## src/rtl/arm_pose_sequencer.sv

```systemverilog
// Teach-and-playback pose sequencer feeding the 4-channel servo PWM stage.
// Optional `SEQ_LOOP_EN: playback wraps to slot 0 after the last dwell instead of stopping.
module arm_pose_sequencer #(
    parameter int DEPTH        = 8,
    parameter int PW_MIN       = 50000,
    parameter int PW_MAX       = 75000,
    parameter int CENTER       = 62500,
    parameter int STEP         = 200,
    parameter int DWELL_FRAMES = 25
) (
    input  logic                     CLOCK_50,
    input  logic                     rst,
    input  logic                     frame_tick,
    input  logic [67:0]              live_pw,
    input  logic                     cmd_store,
    input  logic                     cmd_play,
    input  logic                     cmd_stop,
    input  logic                     cmd_clear,
    output logic [67:0]              pw_out,
    output logic                     busy,
    output logic [$clog2(DEPTH):0]   pose_count,
    output logic [$clog2(DEPTH)-1:0] cur_index,
    output logic                     full,
    output logic                     err
);
    localparam int AW = $clog2(DEPTH);
    localparam int NJ = 4;
    localparam int PW = 17;
    localparam int XW = PW + 1;
    localparam int DW = (DWELL_FRAMES < 2) ? 1 : $clog2(DWELL_FRAMES + 1);

    localparam logic [XW-1:0] C_MIN    = XW'(PW_MIN);
    localparam logic [XW-1:0] C_MAX    = XW'(PW_MAX);
    localparam logic [XW-1:0] C_STEP   = XW'(STEP);
    localparam logic [PW-1:0] C_CENTER = PW'(CENTER);

    typedef enum logic [1:0] {S_IDLE, S_LOAD, S_RAMP, S_DWELL} state_t;

    function automatic logic [PW-1:0] f_clamp(input logic [XW-1:0] v);
        if (v < C_MIN)      return C_MIN[PW-1:0];
        else if (v > C_MAX) return C_MAX[PW-1:0];
        else                return v[PW-1:0];
    endfunction

    // Widened to XW bits so the +/- STEP never wraps before clamping.
    function automatic logic [PW-1:0] f_step(input logic [PW-1:0] pw, input logic [PW-1:0] tgt);
        logic [XW-1:0] p;
        logic [XW-1:0] t;
        p = {1'b0, pw};
        t = {1'b0, tgt};
        if (t >= p) return (t - p <= C_STEP) ? tgt : f_clamp(p + C_STEP);
        else        return (p - t <= C_STEP) ? tgt : f_clamp(p - C_STEP);
    endfunction

    state_t              r_state;
    logic [NJ*PW-1:0]    r_pw;
    logic [NJ*PW-1:0]    r_target;
    logic [NJ*PW-1:0]    r_mem [DEPTH];
    logic [AW:0]         r_pose_count;
    logic [AW-1:0]       r_cur_index;
    logic [DW-1:0]       r_dwell_cnt;
    logic                r_busy;
    logic                r_err;

    state_t              w_state_nxt;
    logic [NJ*PW-1:0]    w_live_cl;
    logic [NJ*PW-1:0]    w_step;
    logic [AW:0]         w_pc_m1;
    logic [AW-1:0]       w_idx_nxt;
    logic                w_full;
    logic                w_at_tgt;
    logic                w_last;
    logic                w_err;
    logic                w_we;
    logic                w_clear;
    logic                w_pw_live;
    logic                w_pw_step;
    logic                w_load_tgt;
    logic                w_dwell_clr;
    logic                w_dwell_inc;

    for (genvar j = 0; j < NJ; j++) begin : g_joint
        assign w_live_cl[j*PW +: PW] = f_clamp({1'b0, live_pw[j*PW +: PW]});
        assign w_step[j*PW +: PW]    = f_step(r_pw[j*PW +: PW], r_target[j*PW +: PW]);
    end

    assign w_full   = (r_pose_count == (AW+1)'(DEPTH));
    assign w_at_tgt = (w_step == r_target);
    assign w_pc_m1  = r_pose_count - (AW+1)'(1);
    assign w_last   = (r_cur_index == w_pc_m1[AW-1:0]);

    always_ff @(posedge CLOCK_50) begin
        if (rst) r_state <= S_IDLE;
        else     r_state <= w_state_nxt;
    end

    always_comb begin
        w_state_nxt = r_state;
        w_idx_nxt   = r_cur_index;
        w_err       = 1'b0;
        w_we        = 1'b0;
        w_clear     = 1'b0;
        w_pw_live   = 1'b0;
        w_pw_step   = 1'b0;
        w_load_tgt  = 1'b0;
        w_dwell_clr = 1'b0;
        w_dwell_inc = 1'b0;
        if (r_state == S_IDLE) begin
            w_pw_live = frame_tick;
            // stop > play > store > clear; stop itself has nothing to do here
            if (cmd_stop) begin
                w_err = 1'b0;
            end else if (cmd_play) begin
                if (r_pose_count == '0) begin
                    w_err = 1'b1;
                end else begin
                    w_idx_nxt   = '0;
                    w_state_nxt = S_LOAD;
                end
            end else if (cmd_store) begin
                if (w_full) w_err = 1'b1;
                else        w_we  = 1'b1;
            end else if (cmd_clear) begin
                w_clear = 1'b1;
            end
        end else if (cmd_stop) begin
            w_state_nxt = S_IDLE;
        end else begin
            w_err = cmd_play | cmd_store | cmd_clear;
            case (r_state)
                S_LOAD: begin
                    w_load_tgt  = 1'b1;
                    w_state_nxt = S_RAMP;
                end
                S_RAMP: begin
                    if (frame_tick) begin
                        w_pw_step = 1'b1;
                        if (w_at_tgt) begin
                            w_dwell_clr = 1'b1;
                            w_state_nxt = S_DWELL;
                        end
                    end
                end
                S_DWELL: begin
                    if (frame_tick) begin
                        w_dwell_inc = 1'b1;
                        if (int'(r_dwell_cnt) + 1 >= DWELL_FRAMES) begin
                            if (w_last) begin
`ifdef SEQ_LOOP_EN
                                w_idx_nxt   = '0;
                                w_state_nxt = S_LOAD;
`else
                                w_state_nxt = S_IDLE;
`endif
                            end else begin
                                w_idx_nxt   = r_cur_index + AW'(1);
                                w_state_nxt = S_LOAD;
                            end
                        end
                    end
                end
                default: w_state_nxt = S_IDLE;
            endcase
        end
    end

    always_ff @(posedge CLOCK_50) begin
        if (rst) begin
            r_pw         <= {NJ{C_CENTER}};
            r_target     <= {NJ{C_CENTER}};
            r_pose_count <= '0;
            r_cur_index  <= '0;
            r_dwell_cnt  <= '0;
            r_busy       <= 1'b0;
            r_err        <= 1'b0;
        end else begin
            r_err       <= w_err;
            r_busy      <= (w_state_nxt != S_IDLE);
            r_cur_index <= w_idx_nxt;
            if (w_pw_live)      r_pw <= w_live_cl;
            else if (w_pw_step) r_pw <= w_step;
            if (w_we)           r_pose_count <= r_pose_count + (AW+1)'(1);
            else if (w_clear)   r_pose_count <= '0;
            if (w_load_tgt)     r_target <= r_mem[r_cur_index];
            if (w_dwell_clr)      r_dwell_cnt <= '0;
            else if (w_dwell_inc) r_dwell_cnt <= r_dwell_cnt + DW'(1);
        end
    end

    // Pose memory has no reset; only slots below pose_count are ever read.
    always_ff @(posedge CLOCK_50) begin
        if (w_we) r_mem[r_pose_count[AW-1:0]] <= w_live_cl;
    end

    assign pw_out     = r_pw;
    assign busy       = r_busy;
    assign pose_count = r_pose_count;
    assign cur_index  = r_cur_index;
    assign full       = w_full;
    assign err        = r_err;

endmodule

```

## config.mk

```make
export PLATFORM = asap7
export DESIGN_NAME = arm_pose_sequencer
export DESIGN_NICKNAME = d
export VERILOG_FILES = /design/src/rtl/arm_pose_sequencer.sv
export SDC_FILE = /design/constraint.sdc
export NUM_CORES = 2
export LEC_CHECK = 0
export BUFFER_PORTS_ARGS = -buffer_cell BUFx2_ASAP7_75t_R
export CAP_MARGIN = 20
export CORE_ASPECT_RATIO = 1.1
export CORE_MARGIN = 1
export CORE_UTILIZATION = 30
export CORNER = BC
export DETAILED_ROUTE_END_ITERATION = 8
export PLACE_DENSITY_LB_ADDON = 0.05
export SYNTH_ARGS = -nofsm -noshare
export SYNTH_HDL_FRONTEND = slang
export SYNTH_SLANG_ARGS = --single-unit
```

## constraint.sdc

```tcl
# times in ps, capacitances in fF
create_clock -name CLOCK_50 -period 520 [get_ports CLOCK_50]
set_input_delay 130 -clock CLOCK_50 [delete_from_list [all_inputs] [get_ports CLOCK_50]]
set_output_delay 130 -clock CLOCK_50 [all_outputs]
set_load 2 [all_outputs]
```

==> metrics.yaml <==
final_layout:
  area_delta_synth_final_pct: 7.15
  postLayoutCellArea_um2: 713
  drive_gt1_share_pct: 37.6
  diodes: 0
  fillers: 10600
  final_cell_count_no_fill: 6172
  utilization_pct: 32.4
  nets: 5764
synth:
  yosys-top-cells-area: "DFFHQNx1, AO21x1, NAND2x1"
  syn_inst: 5561
  ys_seq_area_share_pct: 28.8
  synth_common_cells: "AO21x1, DFFHQNx1, NAND2x1, INVx1, AND2x2"
  async_flop_share_pct: 0
  synth_top_cell_area_share_pct: 28.8
  syn_area_um2: 665
  synth.avg_cell_area_um2: 0.120
  syn_nets: 5638
  ys_seq_elements: 656
  synth_most_common_cell: "AO21x1"
  yosysTopAreaCell: "DFFHQNx1"
  ys.flop_type: "DFFHQNx1"
  yosys_warnings: 1
  synth.distinct_cells: 55
pwr:
  comb_power_share_pct: 31.5
  p_sw_mw: 1.82
  p_int_mw: 4.23
  seq_power_share_pct: 36.6
  ir_worst_vdd_v: 0.00473
  clockPowerShare_pct: 31.9
  leakage_nw: 513
  p_total_mw: 6.05
  switching_share_pct: 30.1
  power_density_nw_per_um2: 8480
clock_tree:
  clock_path_buffers: 3
  insertion_delay_ps: 78
  root_buffer: "BUFx16f"
  numCtsBuffers: 39
  path_clk_slew_ps: 14
  htree_levels: 2
  cts_tree: "done"
  cts_hold_buf: 0
  clock-sinks: 656
timing:
  timing.final.ws_setup_ps: -2.60
  tightest_slew_ps: 298
  fin_skew_ps: 10.9
  tns_ps: -4.83
  min_period_ps: 523
  hold_viol: 0
  grt_setup_unrepaired: "yes"
  timing.final.crit_share_pct: 101
  setup_viol: 4
  fmax_mhz: 1910
  final_max_slew_viol_count: 0
  maxSlewHeadroom_pct: 6.79
worst_setup_path:
  critPathRequiredTime_ps: 578
  end_kind: "flip-flop"
  arrival_ps: 580
  r2r_cells: 20
  cp_max_fo: 5
  criticalPathCategory: "reg -> reg"
  cp-start-kind: "flip-flop"
place:
  portBuffers: 152
  dp_hpwl_mm: 18.2
  dp.cells: 6094
  place_congestion: 0.620
  dpl_cell_area_um2: 690
drt:
  dr.pass1.iters: 5
  antenna_left: 0
  viasPerCell: 8.72
  via_count: 53800
  dr_wl_m4_mm: 1.56
  wl_mm: 24.5
  wire_per_inst_um: 3.96
  m3_length_mm: 12.0
  drtIter0Drc: 1274
  drc: 0
  wirelength_m2_mm: 10.3
floorplanning:
  fp.dieH_um: 51.4
  die_area_um2: 2410
  rows: 182
  boundaryPins: 153
  coreArea_um2: 2200
  start_util_pct: 30.2
  die_x_um: 46.9
global_routing:
  grt_pass1_vias: 45700
  grt.overflow.total: 0
  track_usage_pct: 11.6
  grt_pass1_wl_mm: 33.2
  grt_max_degree: 102
status:
  status: "complete, but fails checks"
  violations: "negative setup slack"
worst_hold_path:
  hold_path_depth: 1
  hp-class: "reg -> reg"
run:
  cap_violations: 0
## power by group through the flow
stage,logic [mW],registers (mW),clock network (mW)
after floorplan,1.55,2.27,0
after global placement,1.89,2.28,0
after detailed placement,1.88,2.28,0
after CTS,1.89,2.22,1.96
after global routing,1.97,2.22,2.01
final,1.91,2.21,1.93
## area by class of cell
cell class,count,area [um^2],share of cell area [%]
timing repair buffer,511,44.8,6.28
clock buffer,57,19.6,2.75
clock inverter,13,2.32,0.325
multi-input combinational,4027,421,59.1
tap,456,13.3,1.87
inverter,452,20.3,2.85
sequential,656,191,26.8
## state kept, by name, summed over array words and instances, names as in the netlist, 2 cells and up
name	cells
pose_count	4
cur_index	3
pw_out	64
r_state	2
r_target	64
r_mem	512
r_dwell_cnt	5
## cell usage in the layout (no fill, tap or decap), types with 11 or more instances in the layout
master	netlist	final
AO21x1	686	686
DFFHQNx1	656	653
NAND2x1	511	510
INVx1	425	420
AND2x2	418	417
OA211x2	371	371
OA21x2	322	322
BUFx3	46	320
NOR2x1	299	299
OR3x1	214	211
XNOR2x2	166	166
BUFx2	357	155
AND3x1	139	133
OAI21x1	117	117
AO32x1	106	106
AOI21x1	90	90
OR2x2	79	78
AO221x1	62	62
AO22x1	56	55
XOR2x2	45	45
OR4x1	41	41
BUFx6f	17	39
AND4x1	37	37
BUFx24	0	35
OR5x1	31	30
AOI211x1	28	28
INVx2	22	27
AO211x2	23	23
MAJx2	22	22
AOI22x1	19	19
AO31x2	19	19
AND5x1	18	18
NAND3x1	19	18
OA31x2	15	15
XNOR2x1	12	12
INVx3	5	11
## routing by layer
layer,GRT usage (%),vias to the layer above,share of wire (%)
M7,0,-,0
M6,0,0,0
M5,1.81,0,2.4
M4,2.30,298,6.4
M3,24.4,2556,49
M2,27.7,31300,42
M1,-,19700,-
## stage by stage
| stage | setup slack (ps) | hold slack [ps] |
|---|---|---|
| final | -2.60 | 35.2 |
| after global routing | -10.4 | 35.9 |
| after CTS | 0.0788 | 35.5 |
| after detailed placement | -5.33 | 35.2 |
| after global placement | -2.57 | 34.9 |
| after floorplan | 3.03 | 34.0 |
## final timing paths
check / from / end / slack (ps)
max: r_target[56]$_SDFFE_PP1P_ / busy$_SDFF_PP0_ / -3
min: r_mem[4][49]$_DFFE_PP_ / r_mem[4][49]$_DFFE_PP_ / 35
max reg2reg: r_target[56]$_SDFFE_PP1P_ / busy$_SDFF_PP0_ / -3
min reg2reg: r_mem[4][49]$_DFFE_PP_ / r_mem[4][49]$_DFFE_PP_ / 35
## logic make-up after synthesis
logic type,synth area share (%)
fa+ha+maj,0.495
buf+inv,8.04
xor+xnor,5.40
flops,28.8
simple gates,24.9
compound gates,32.4
## worst max-delay path, cell delays in order, from the launching register on
cell,delay (ps)
DFFHQNx1,46
XNOR2x2,31
AND2x4,15
OR3x1,22
OA211x2,32
NOR2x1,12
INVx1,7
AO21x1,17
FAx1,31
BUFx3,19
NAND2x1,6
OR5x1,25
OR5x2,46
BUFx6f,21
AO32x1,22
OR3x1,20
OR5x1,32
OR5x1,30
OR5x1,35
OR2x2,22
AOI21x1,9
## what timing repair did
action | in CTS | in global routing
pin swaps | 4 | 31
setup endpoints to repair | 7 | 7
setup buffers | 3 | 5
gates resized for setup | 2 | 10
No activity file was read; power rests on OpenSTA's default activity.
